File: src/rtl/handshake_sender_pkg.sv
// Shared definitions for the four-phase req/ack crossing (sender and receiver sides).
// No logic; state encoding and default depths only.
// Receive-side blocks reuse the default constants below.
package handshake_sender_pkg;

  typedef enum logic [1:0] {
    IDLE = 2'd0,
    REQ  = 2'd1,
    REL  = 2'd2
  } hs_state_t;

  localparam int HS_SYNC_LEN_DEF = 4;
  localparam int HS_TIMEOUT_DEF  = 1024;

endpackage

File: src/rtl/handshake_sender_sync_chain.sv
// 1-bit synchronizer shift register for an asynchronous level input.
// Latency: DEPTH clk edges from capture to q.
// Backpressure: none; free-running on every edge.
module sync_chain
  import handshake_sender_pkg::*;
#(
  parameter int DEPTH = HS_SYNC_LEN_DEF
) (
  input  logic clk,
  input  logic rst,
  input  logic d,
  output logic q
);

  logic [DEPTH-1:0] stages;

  always_ff @(posedge clk) begin
    if (rst) begin
      stages <= '0;
    end else begin
      stages <= {stages[DEPTH-2:0], d};
    end
  end

  assign q = stages[DEPTH-1];

endmodule

File: src/rtl/handshake_sender.sv
// Four-phase req/ack transmitter into an unrelated clock domain; optional watchdog under HS_TIMEOUT_EN.
// Latency: req_out rises the edge after accept; minimum accept-to-tx_done is 2*SYNC_LEN+2 cycles plus far side.
// Backpressure: tx_ready low outside IDLE and while synchronized ack is high; no buffering.
module handshake_sender
  import handshake_sender_pkg::*;
#(
  parameter int DATA_W      = 8,
  parameter int SYNC_LEN    = HS_SYNC_LEN_DEF,
  parameter int TIMEOUT_CYC = HS_TIMEOUT_DEF
) (
  input  logic              clk,
  input  logic              rst,
  input  logic              tx_valid,
  output logic              tx_ready,
  input  logic [DATA_W-1:0] tx_data,
  output logic              req_out,
  output logic [DATA_W-1:0] data_out,
  input  logic              ack_in,
  output logic              tx_done,
  output logic              err_timeout
);

  hs_state_t state;
  hs_state_t state_nxt;
  logic      ack_s;
  logic      accept;
  logic      req_expire;
  logic      rel_expire;

  sync_chain #(
    .DEPTH (SYNC_LEN)
  ) u_ack_sync (
    .clk (clk),
    .rst (rst),
    .d   (ack_in),
    .q   (ack_s)
  );

  // A stale high ack must never be answered by a new request.
  assign tx_ready = (state == IDLE) && !ack_s;
  assign accept   = tx_valid && tx_ready;

`ifdef HS_TIMEOUT_EN
  localparam int              CNT_W    = (TIMEOUT_CYC > 2) ? $clog2(TIMEOUT_CYC) : 1;
  localparam logic [CNT_W-1:0] CNT_MAX  = CNT_W'(TIMEOUT_CYC - 1);
  localparam logic [CNT_W-1:0] CNT_WARN = CNT_W'(TIMEOUT_CYC - 2);

  logic [CNT_W-1:0] wd_cnt;

  always_ff @(posedge clk) begin
    if (rst || (state_nxt != state)) begin
      wd_cnt <= '0;
    end else if ((state != IDLE) && (wd_cnt != CNT_MAX)) begin
      wd_cnt <= wd_cnt + 1'b1;
    end
  end

  assign req_expire = (state == REQ) && (wd_cnt == CNT_MAX);
  // REL flags the edge on which the counter reaches its saturation value, so it fires once.
  assign rel_expire = (state == REL) && ack_s && (wd_cnt == CNT_WARN);
`else
  assign req_expire = 1'b0;
  assign rel_expire = 1'b0;
`endif

  always_comb begin
    state_nxt = state;
    case (state)
      IDLE:    if (accept) state_nxt = REQ;
      REQ:     if (ack_s || req_expire) state_nxt = REL;
      REL:     if (!ack_s) state_nxt = IDLE;
      default: state_nxt = IDLE;
    endcase
  end

  always_ff @(posedge clk) begin
    if (rst) begin
      state       <= IDLE;
      req_out     <= 1'b0;
      data_out    <= '0;
      tx_done     <= 1'b0;
      err_timeout <= 1'b0;
    end else begin
      state       <= state_nxt;
      req_out     <= (state_nxt == REQ);
      tx_done     <= (state == REL) && (state_nxt == IDLE);
      err_timeout <= (req_expire && !ack_s) || rel_expire;
      if (accept) begin
        data_out <= tx_data;
      end
    end
  end

endmodule

File: config.mk
export PLATFORM = ihp-sg13g2
export DESIGN_NAME = handshake_sender
export DESIGN_NICKNAME = d
export VERILOG_FILES = /design/src/rtl/handshake_sender_pkg.sv /design/src/rtl/handshake_sender_sync_chain.sv /design/src/rtl/handshake_sender.sv
export SDC_FILE = /design/constraint.sdc
export NUM_CORES = 1
export LEC_CHECK = 0
export BUFFER_PORTS_ARGS = -buffer_cell sg13g2_buf_2
export CAP_MARGIN = 30
export CORE_MARGIN = 22
export CORE_UTILIZATION = 25
export DETAILED_ROUTE_END_ITERATION = 6
export HOLD_SLACK_MARGIN = 0.12
export SLEW_MARGIN = 0
export SYNTH_ARGS = -nofsm -noshare
export SYNTH_HDL_FRONTEND = slang
export SYNTH_SLANG_ARGS = --single-unit
File: constraint.sdc
create_clock -name clk -period 1 [get_ports clk]
set_clock_uncertainty 0.1 [all_clocks]
set_input_delay 0.3 -clock clk [delete_from_list [all_inputs] [get_ports clk]]
set_output_delay 0.3 -clock clk [all_outputs]
set_load 0.02 [all_outputs]
* Yosys cells after proc, flatten, opt, wreduce, memory -nomap -nowiden *
Index checks and enable logic that the tools add are counted.

word-level totals
  register bits after elaboration = 16
  input bits = 12
  output and inout port bits = 12

operators by class
  equality and inequality tests = 3
  mux-type cells = 4
  reductions and logical operators = 6

operators with widths
  cell                                                                    count
  2-bit two-way mux                                                       3
  2-bit one-hot mux with 3 select lines                                   1
  2-bit by 1-bit equality test with 1-bit output (second input constant)  2
  2-bit zero test                                                         2
  1-bit logical AND                                                       3
  2-bit equality test (second input constant)                             1
  1-bit zero test                                                         1

* Longest topological paths before layout *
Gate-level depths: netlist of the first run.

  word-level depth = 7
  depth in mapped cells = 4
  gate-level depth less buffers = 3

* Cells and area by module *
From an unflattened synthesis of the first run, not the netlist that was laid out.

second synthesis, totals
  cells, all modules = 59
  area, all modules = 1221.1 sq um

modules (own cells, without submodules)
  module            instances  cells each  area an instance (sq um)  sequential area each (sq um)
  handshake_sender  1          50          981.6                     538.9
  sync_chain        1          9           239.5                     196.0

* Worst setup path before layout of the first run *
OpenSTA, ideal clock, no wires.

  path type = reg2reg
  start point = reg, netlist name req_out
  end point = reg data_out[0]
  data arrival time = 0.806 ns
  path slack = -0.028 ns
  cell stages (with the launch flop) = 5
  clock period less this slack = 1.028 ns
  path through = dfrbpq_1 nor3_2 and2_1 buf_8 mux2_1

RTL lines
  what                  line                    source
  to (signal assigned)  handshake_sender.sv:89  data_out <= tx_data;
  to (decl)             handshake_sender.sv:17  output logic [DATA_W-1:0] data_out,

* Worst setup path after layout of the first run *
  start point = reg u_ack_sync.stages[3]
  end point = out tx_ready

between the ends
  word-level cells in the longest chain between the ends = 2

ends and longest elaborated chain
  what                    line                               source
  from (decl)             handshake_sender_sync_chain.sv:15  logic [DEPTH-1:0] stages;
  from (signal assigned)  handshake_sender_sync_chain.sv:21  stages <= {stages[DEPTH-2:0], d};
  1-bit zero test         n/a
  1-bit logical AND       handshake_sender.sv:40             assign tx_ready = (state == IDLE) && !ack_s;
  to (decl)               handshake_sender.sv:14             output logic tx_ready,

Every way passes these cells.

==> results of run 1 <==
## stage by stage
stage	area, um^2	worst slack [ns]	utilization [%]	instances
6_report	1640	-0.00114	34.8	105
2_1_floorplan	1310	0.0322	-	72
4_1_cts	1640	-0.0183	34.8	105
3_3_place_gp	1550	0.0702	32.9	94
5_1_grt	1640	-0.0747	34.8	105
3_5_place_dp	1550	0.0667	32.9	94
## kinds of logic (layout without fill, tap and decap cells)
kind of cell,Yosys count,after routing,synth area share [%]
simple gates,26,26,20.2
flops,15,15,60.7
mux,8,8,12.0
buf+inv,6,39,4.65
other cells,2,16,1.20
xor+xnor,1,1,1.20
## power by group through the flow
stage	clock, mW	combinational [mW]	sequential (mW)
3_3_place_gp	0	0.131	0.863
2_1_floorplan	0	0.0693	0.875
6_report	0.262	0.134	0.852
3_5_place_dp	0	0.133	0.864
5_1_grt	0.304	0.146	0.853
4_1_cts	0.273	0.135	0.853
## metal layers
| layer | vias up | global-route usage [%] |
|---|---|---|
| Metal1 | 271 | - |
| Metal2 | 192 | 7.33 |
| Metal3 | 0 | 3.31 |
| Metal4 | 0 | 0 |
| Metal5 | - | 0 |
## flip-flops by register name, indices dropped and copies added, names as in the netlist
signal and flops:
data_out 8, req_out 1, state 1, tx_done 1
u_ack_sync.stages 4
## worst paths after layout
kind | endpoint | from
min reg2reg | u_ack_sync.stages[3] | u_ack_sync.stages[2]
max | tx_ready | u_ack_sync.stages[3]
max reg2reg | data_out[7] | u_ack_sync.stages[3]
min | u_ack_sync.stages[3] | u_ack_sync.stages[2]
## layout make-up
cell class / count / area [um^2] / share of cell area, %
timing repair buffer: 29 / 299 / 18.3
multi-input combinational: 35 / 405 / 24.7
tie: 16 / 116 / 7.10
clock buffer: 7 / 59.9 / 3.66
sequential: 15 / 740 / 45.2
clock inverter: 1 / 5.44 / 0.333
inverter: 2 / 10.9 / 0.665
## what timing repair did
action	in CTS	in global routing
setup endpoints to repair	1	9
pin swaps	1	1
gates cloned	0	0
gates resized for setup	2	0
setup buffers	3	0
endpoints found under the hold margin	0	0
## cells in the mapped netlist
master | count | area (um^2)
buf_1 | 3 | 21.8
nor3_2 | 1 | 16.3
nor3_1 | 1 | 9.07
nor2_1 | 1 | 7.26
xnor2_1 | 1 | 14.5
dfrbpq_1 | 15 | 735
tiehi | 1 | 7.26
inv_1 | 2 | 10.9
tielo | 1 | 7.26
buf_8 | 1 | 23.6
nor2b_1 | 20 | 181
and2_1 | 1 | 9.07
mux2_1 | 8 | 145
nor4_1 | 2 | 21.8
## worst register-to-register path: stages (launching register included)
cell and delay [ns]:
dfrbpq_2 0.20, nor3_2 0.09, buf_1 0.09, and2_1 0.10, buf_8 0.09, mux2_1 0.16
==> out/metrics.cfg, run 1 <==
[worst_setup_path]
worst_setup_path_end_kind = output pin
critical_path_buf_inv_count = 1
crit_path_cell_trace = nor3_2 > buf_2
worst-path-stages = 2
cpMaxStageDelayCell = dfrbpq_2
r2r_setup_slack_ns = 0.05
crit_type = reg2out
cp.required_ns = 0.60
cp-start-kind = register
slowest_delay_ns = 0.20
crit_arrival_ns = 0.60
reg2reg_depth = 5
path_delay_family = flip-flops
cp_max_fo = 2

[timing]
period_share_pct = 100
relSlewSlack_pct = 93.7
hold_violations = 0
fin_ws_ns = -0.00114
timing.setup.tns_ns = -0.00114
slew_violations = 0
tightestPinTransition_ns = 0.157
min_period_ns = 1.00
setup_viol = 1
worst_hold_slack_ns = 0.153
fmax_mhz = 999
rsz0062_at_grt = true
fanout_violations = 0

[detailed_routing]
dr.pass1.iters = 3
vias = 463
postRouteAntennaNets = 0
highest-signal-layer = Metal3
route.metal4.wl_um = 0
drcViolationCount = 0
vias_per_cell = 4.41
dr_wl_metal3_um = 827
drt_wl_total_um = 2110
wl_per_cell_um = 20.1
drt_iter0_drc = 10
metal2_length_um = 1290

[clocking]
clock_path_buffers = 2
clkSinkCount = 15
cts-buffers-inserted = 5
cts_htree_levels = 2
cts_root_buffer = buf_2
postCtsHoldBufs = 0
insertion_delay_ns = 0.19
path_clk_slew_ns = 0.06
cts_tree = done

[global_route]
first_global_vias = 509
grt_max_degree = 9
overflow = 0
grt_pass1_wl_um = 3230
grt_usage_pct = 2.52
grt_antenna_before_repair = 0

[outcome]
status = finished, violations left
violations = negative setup slack

[finish]
num-fill-cells = 308
final_common_cell = buf_2
diodes = 0
layout_common_cells = buf_2, nor2b_1, tiehi
area_delta_synth_final_pct = 35.2
drive_above_1_share_pct = 32.4
nNetsFinal = 116

[floorplanning]
die-area_mm2 = 0.0129
start_util_pct = 25.7
die_w_um = 114
io_pins = 24
core-area_mm2 = 0.00470
rows = 18
nWellTaps = 0
fp.dieH_um = 114

[power_and_ir_drop]
comb_power_share_pct = 10.7
pwr-share-seq_pct = 68.3
report.power.total_mw = 1.25
vdd_drop_max_mv = 2.31
power.internal_mw = 1.04
p_leak_nw = 200
clockPowerShare_pct = 21.0
power_density_mw_per_mm2 = 763
p_sw_share_pct = 16.4
p_sw_uw = 205

[synthesis]
syn_area_mm2 = 0.00121
yosys_warnings = 1
netlist_instances = 58
synth.ff_latch_count = 15
seq_area_frac_synth_pct = 60.7
syn_avg_cell_area_um2 = 20.9
synthDistinctLibCells = 14

[placed_design]
dpl.hpwl_um = 1660
gp_congestion = 0.496
port_buffers = 22

[flow_run]
max_cap_viol_count = 0

[hold_path]
hold_class = reg2reg
hold_depth = 1

Note: power is estimated with default switching activity, not from simulation.
==> run 2: changes to the inputs <==
Settings changed: CORE_ASPECT_RATIO from default to 1.2.
==> run 2 against run 1 <==
Net effect: the run still ends with negative setup slack unresolved; first-iteration DRC count is 100% higher; setup slack hardly changed; die area is 0.20% higher; global-route usage is 0.31 points higher; worst hold slack better by 0.0092 ns; fmax hardly changed; sequential share of layout area is 0.93 points lower; routed wire length is 10% higher; final area is 2.1% higher; clock power is 38% higher; via count is 0.86% higher; register-to-register slack worse by 0.02 ns.
==> out/metrics.cfg, run 2 (synthesis results as in run 1) <==
[finish]
largest_reg_flops = 8  ; unchanged
layout_common_cells = buf_2, nor2b_1, tiehi
fin_area_mm2 = 0.00167  ; +2.1%
diodes = 0  ; unchanged
area_delta_synth_final_pct = 38.1
drive_above_1_share_pct = 33.3  ; +0.95 points
reg_top3 = data_out (8), u_ack_sync.stages (4)
final_common_cell = buf_2
nNetsFinal = 116  ; unchanged
multi_input_comb_area_um2 = 405  ; unchanged
num-fill-cells = 314  ; +1.9%
stdcell_count = 105  ; unchanged
regMostFlops = data_out
regArea_um2 = 740  ; unchanged

[detailed_routing]
drcViolationCount = 0  ; unchanged
dr_wl_metal3_um = 906  ; +9.6%
vias = 467  ; +0.86%
drt_wl_total_um = 2330  ; +10%
dr.pass1.iters = 3  ; unchanged
highest-signal-layer = Metal4
route.metal4.wl_um = 1  ; +1 um
postRouteAntennaNets = 0  ; unchanged
vias_per_cell = 4.45  ; +0.86%
drt_iter0_drc = 20  ; +10
metal2_length_um = 1420  ; +11%
wl_per_cell_um = 22.2  ; +10%

[timing]
tightestPinTransition_ns = 0.153  ; -0.00420 ns
hold_violations = 0  ; unchanged
fanout_violations = 0  ; unchanged
setup_viol = 1  ; unchanged
fin_ws_ns = -0.000640  ; +0.000499 ns
rsz0062_at_grt = true
fmax_mhz = 999  ; about the same
slew_violations = 0  ; unchanged
period_share_pct = 100  ; about the same
relSlewSlack_pct = 93.9  ; +0.17 points
min_period_ns = 1.00  ; -0.000499 ns

[clocking]
cts-buffers-inserted = 5  ; unchanged
postCtsHoldBufs = 0  ; unchanged
cts_root_buffer = buf_4
clock_path_buffers = 2  ; unchanged
cts_tree = done
path_clk_slew_ns = 0.04  ; -0.02 ns
clkSinkCount = 15  ; unchanged
insertion_delay_ns = 0.18  ; about the same
cts_htree_levels = 2  ; unchanged

[worst_setup_path]
crit_path_cell_trace = nor3_2 > buf_2
cpMaxStageDelayCell = dfrbpq_2
reg2reg_depth = 5  ; unchanged
rr_startpoint = u_ack_sync.stages[3]
crit_type = reg2out
cp_max_fo = 2  ; unchanged
worst_setup_path_end_kind = output pin
cp.required_ns = 0.60  ; about the same
reg2reg_to = data_out[2]
slowest_delay_ns = 0.19  ; about the same
r2r_setup_slack_ns = 0.03  ; -0.02 ns
path_delay_family = flip-flops
critical_path_buf_inv_count = 1  ; unchanged
crit_arrival_ns = 0.60  ; about the same
cp-start-kind = register

[outcome]
status = finished, violations left
violations = negative setup slack

[floorplanning]
die-area_mm2 = 0.0129  ; +0.20%
core-area_mm2 = 0.00455  ; -3.2%
nWellTaps = 0  ; unchanged
rows = 19  ; +1
io_pins = 24  ; unchanged
fp.dieH_um = 120  ; +5.8%
die_w_um = 108  ; -5.3%
start_util_pct = 26.6  ; +0.86 points

[placed_design]
dpl_cell_area_mm2 = 0.00154  ; -0.59%
dp.cells = 94  ; unchanged
port_buffers = 22  ; unchanged
post-place-ws_ns = 0.0553  ; -0.0113 ns
gp_congestion = 0.500  ; +0.81%

[power_and_ir_drop]
power_density_mw_per_mm2 = 813  ; +6.6%
p_leak_nw = 185  ; -7.4%
vdd_drop_max_mv = 3.76  ; +63%

[global_route]
grt_pass1_wl_um = 3610  ; +12%
grt_antenna_before_repair = 0  ; unchanged
first_global_vias = 564  ; +11%
grt_usage_pct = 2.83  ; +0.31 points
grt_max_degree = 9  ; unchanged
overflow = 0  ; unchanged

[hold_path]
hold_class = reg2reg
min_to = u_ack_sync.stages[1]
hold_depth = 1  ; unchanged
holdCritStartpoint = u_ack_sync.stages[0]

[flow_run]
max_cap_viol_count = 0  ; unchanged

-- run 2: cell types whose count changed in the layout (fill, tap and decap cells not counted) --
cell   delta
buf_2     -5
buf_1     -1
buf_4     +6
-- run 2: layout make-up --
| cell class | count | area share [%] |
|---|---|---|
| Inverter | 2 | 0.651 |
| Multi-Input combinational cell | 35 | 24.2 |
| Timing Repair Buffer | 29 | 18.3 |
| Clock inverter | 1 | 0.326 |
| Sequential cell | 15 | 44.3 |
| Tie cell | 16 | 6.95 |
| Clock buffer | 7 | 5.21 |
-- run 2: how the worst max path moves through the flow --
stage,startpoint,endpoint,slack (ns),depth (start not counted)
after floorplan,req_out,data_out[0],0.03,4
after global placement,tx_valid,data_out[4],0.07,4
after detailed placement,tx_valid,data_out[4],0.06,4
after CTS,req_out,tx_ready,0.0005,2
after global routing,u_ack_sync.stages[3],tx_ready,-0.04,2
final,u_ack_sync.stages[3],tx_ready,-0.0006,2
-- run 2: layer usage --
metal	global-route usage (%)	up-vias
Metal5	0	-
Metal4	0	0
Metal3	4.05	2
Metal2	7.72	194
Metal1	-	271
-- run 2: where the power goes --
group | switching, mW | internal [mW]
Clock | 0.153 | 0.208
Sequential | 0.00791 | 0.846
Combinational | 0.0632 | 0.0798
-- run 2: metrics by stage --
stage / TNS [ns] / hold WS, ns / util (%) / power [mW]
after global routing: -0.0375 / 0.151 / 36.7 / 1.41
after detailed placement: 0 / 0.155 / 33.8 / 0.996
final: -0.000640 / 0.162 / 36.7 / 1.36
after global placement: 0 / 0.150 / 33.8 / 0.993
after CTS: 0 / 0.157 / 36.4 / 1.36
after floorplan: 0 / 0.146 / - / 0.944
-- run 2: worst reg2reg max path, stage by stage (launching register included) --
cell,delay (ns)
dfrbpq_2,0.19
nor3_2,0.10
buf_1,0.09
and2_1,0.10
buf_8,0.09
mux2_1,0.16
-- run 2: what timing repair did --
action,CTS,global route
pin swaps,1,1
gates resized for setup,2,1
setup buffers,3,0
setup endpoints to repair,1,2
==> run 3: changes to the inputs <==
Settings changed: CORE_MARGIN 22 to 20.
==> run 3 against run 2 <==
Net effect: the flow now finishes without violations; sequential share of layout area increased by 0.78 points; non-clock buffer count increased by 1; fmax increased by 0.12%; critical endpoint unchanged.
==> out/metrics.cfg, run 3 (synthesis results as in run 1) <==
[worst_setup_path]
cp-start-kind = register
cp.required_ns = 0.60  ; about the same
cp_max_fo = 2  ; unchanged
crit_arrival_ns = 0.60  ; about the same
worst_setup_path_end_kind = output pin
crit_type = reg2out

[floorplanning]
fp.dieH_um = 116  ; -3.3%
io_pins = 24  ; unchanged
core-area_mm2 = 0.00452  ; -0.76%
start_util_pct = 26.8  ; +0.20 points
nWellTaps = 0  ; unchanged
rows = 19  ; unchanged
die_w_um = 104  ; -3.7%
die-area_mm2 = 0.0120  ; -6.9%

[finish]
regMostFlops = data_out
drive_above_1_share_pct = 32.1  ; -1.3 points
final_util_pct = 36.4  ; -0.36 points
layout_common_cells = buf_2, nor2b_1, tiehi
reg_top3 = data_out (8), u_ack_sync.stages (4)
largest_reg_flops = 8  ; unchanged
diodes = 0  ; unchanged
final_common_cell = buf_2
stdcell_count = 106  ; +0.95%
fin_area_mm2 = 0.00164  ; -1.7%
area_delta_synth_final_pct = 35.7
nNetsFinal = 117  ; +0.86%

[detailed_routing]
drt_wl_total_um = 2150  ; -7.9%
postRouteAntennaNets = 0  ; unchanged
dr.pass1.iters = 4  ; +1
vias_per_cell = 4.29  ; -3.5%
wl_per_cell_um = 20.3  ; -8.8%
drt_iter0_drc = 31  ; +55%
vias = 455  ; -2.6%
drcViolationCount = 0  ; unchanged

[clocking]
path_clk_slew_ns = 0.04  ; about the same
clock_path_buffers = 2  ; unchanged
clkSinkCount = 15  ; unchanged
cts_tree = done
cts-buffers-inserted = 5  ; unchanged
cts_root_buffer = buf_4
postCtsHoldBufs = 0  ; unchanged
cts_htree_levels = 2  ; unchanged
insertion_delay_ns = 0.18  ; about the same

[global_route]
grt_pass1_wl_um = 3440  ; -4.8%
overflow = 0  ; unchanged
grt_usage_pct = 2.82  ; -0.012 points
grt_antenna_before_repair = 0  ; unchanged
first_global_vias = 538  ; -4.6%
grt_max_degree = 9  ; unchanged

[timing]
min_period_ns = 0.999  ; -0.00117 ns
relSlewSlack_pct = 94.8  ; +0.88 points
tightestPinTransition_ns = 0.131  ; -0.0221 ns
period_share_pct = 99.9  ; -0.12 points
slew_violations = 0  ; unchanged
worst_hold_slack_ns = 0.162  ; -0.000467 ns
fanout_violations = 0  ; unchanged
hold_violations = 0  ; unchanged
setup_viol = 0  ; -1
timing.setup.tns_ns = 0  ; +0.000640 ns
rsz0062_at_grt = true
fmax_mhz = 1000  ; +0.12%

[placed_design]
dpl_cell_area_mm2 = 0.00152  ; -1.3%
dp.cells = 94  ; unchanged
dpl.hpwl_um = 1630
port_buffers = 22  ; unchanged
gp_congestion = 0.494  ; -1.2%

[flow_run]
max_cap_viol_count = 0  ; unchanged

[power_and_ir_drop]
vdd_drop_max_mv = 2.33  ; -38%
power_density_mw_per_mm2 = 815  ; +0.26%
p_leak_nw = 183  ; -1.3%

[hold_path]
hold_class = reg2reg

[outcome]
status = complete, no violations

## run 3: cell count changes in the layout (fill, tap and decap cells not counted)
cell / delta
buf_8: -2
buf_4: -1
buf_2: +2
buf_1: +2
## run 3: worst max-delay path, cell delays in order (launching register included)
cell      delay, ns
dfrbpq_2       0.19
nor3_2         0.11
buf_2          0.13
## run 3: stage by stage
step | setup slack, ns | total power [mW]
final | 0.000528 | 1.34
after global routing | -0.0500 | 1.39
after CTS | -0.000265 | 1.35
after detailed placement | 0.0660 | 0.990
after global placement | 0.0652 | 0.987
after floorplan | 0.0322 | 0.944
## run 3: final timing paths
check                                     startpoint              endpoint  slack, ns  cells after the start
worst max register to register  u_ack_sync.stages[3]           data_out[5]       0.06                      5
worst min-delay path            u_ack_sync.stages[0]  u_ack_sync.stages[1]       0.16                      1
worst min register to register  u_ack_sync.stages[0]  u_ack_sync.stages[1]       0.16                      1
worst max-delay path            u_ack_sync.stages[3]              tx_ready     0.0005                      2
## run 3: what timing repair did
action / 4_1_cts / 5_1_grt
setup endpoints to repair: 1 / 6
pin swaps: 1 / 0
gates resized for setup: 2 / 0
setup buffers: 4 / 0
## run 3: final cells by class
| class | instances | area, um^2 |
|---|---|---|
| Fill cell | 314 | 2870 |
| Sequential cell | 15 | 740 |
| Multi-Input combinational cell | 35 | 405 |
| Timing Repair Buffer | 30 | 278 |
| Tie cell | 16 | 116 |
| Clock buffer | 7 | 87.1 |
| Inverter | 2 | 10.9 |
| Clock inverter | 1 | 5.44 |
## run 3: layer usage
| layer | track usage [%] | vias up | wire length (um) |
|---|---|---|---|
| Metal3 | 4.20 | 2 | 848 |
| Metal2 | 7.49 | 181 | 1290 |
| Metal1 | - | 272 | - |
| Metal4 | 0 | 0 | 5 |
| Metal5 | 0 | - | 0 |
## run 3: power breakdown
| group | switching, mW | internal [mW] |
|---|---|---|
| clock network | 0.146 | 0.208 |
| logic | 0.0583 | 0.0716 |
| registers | 0.00796 | 0.846 |
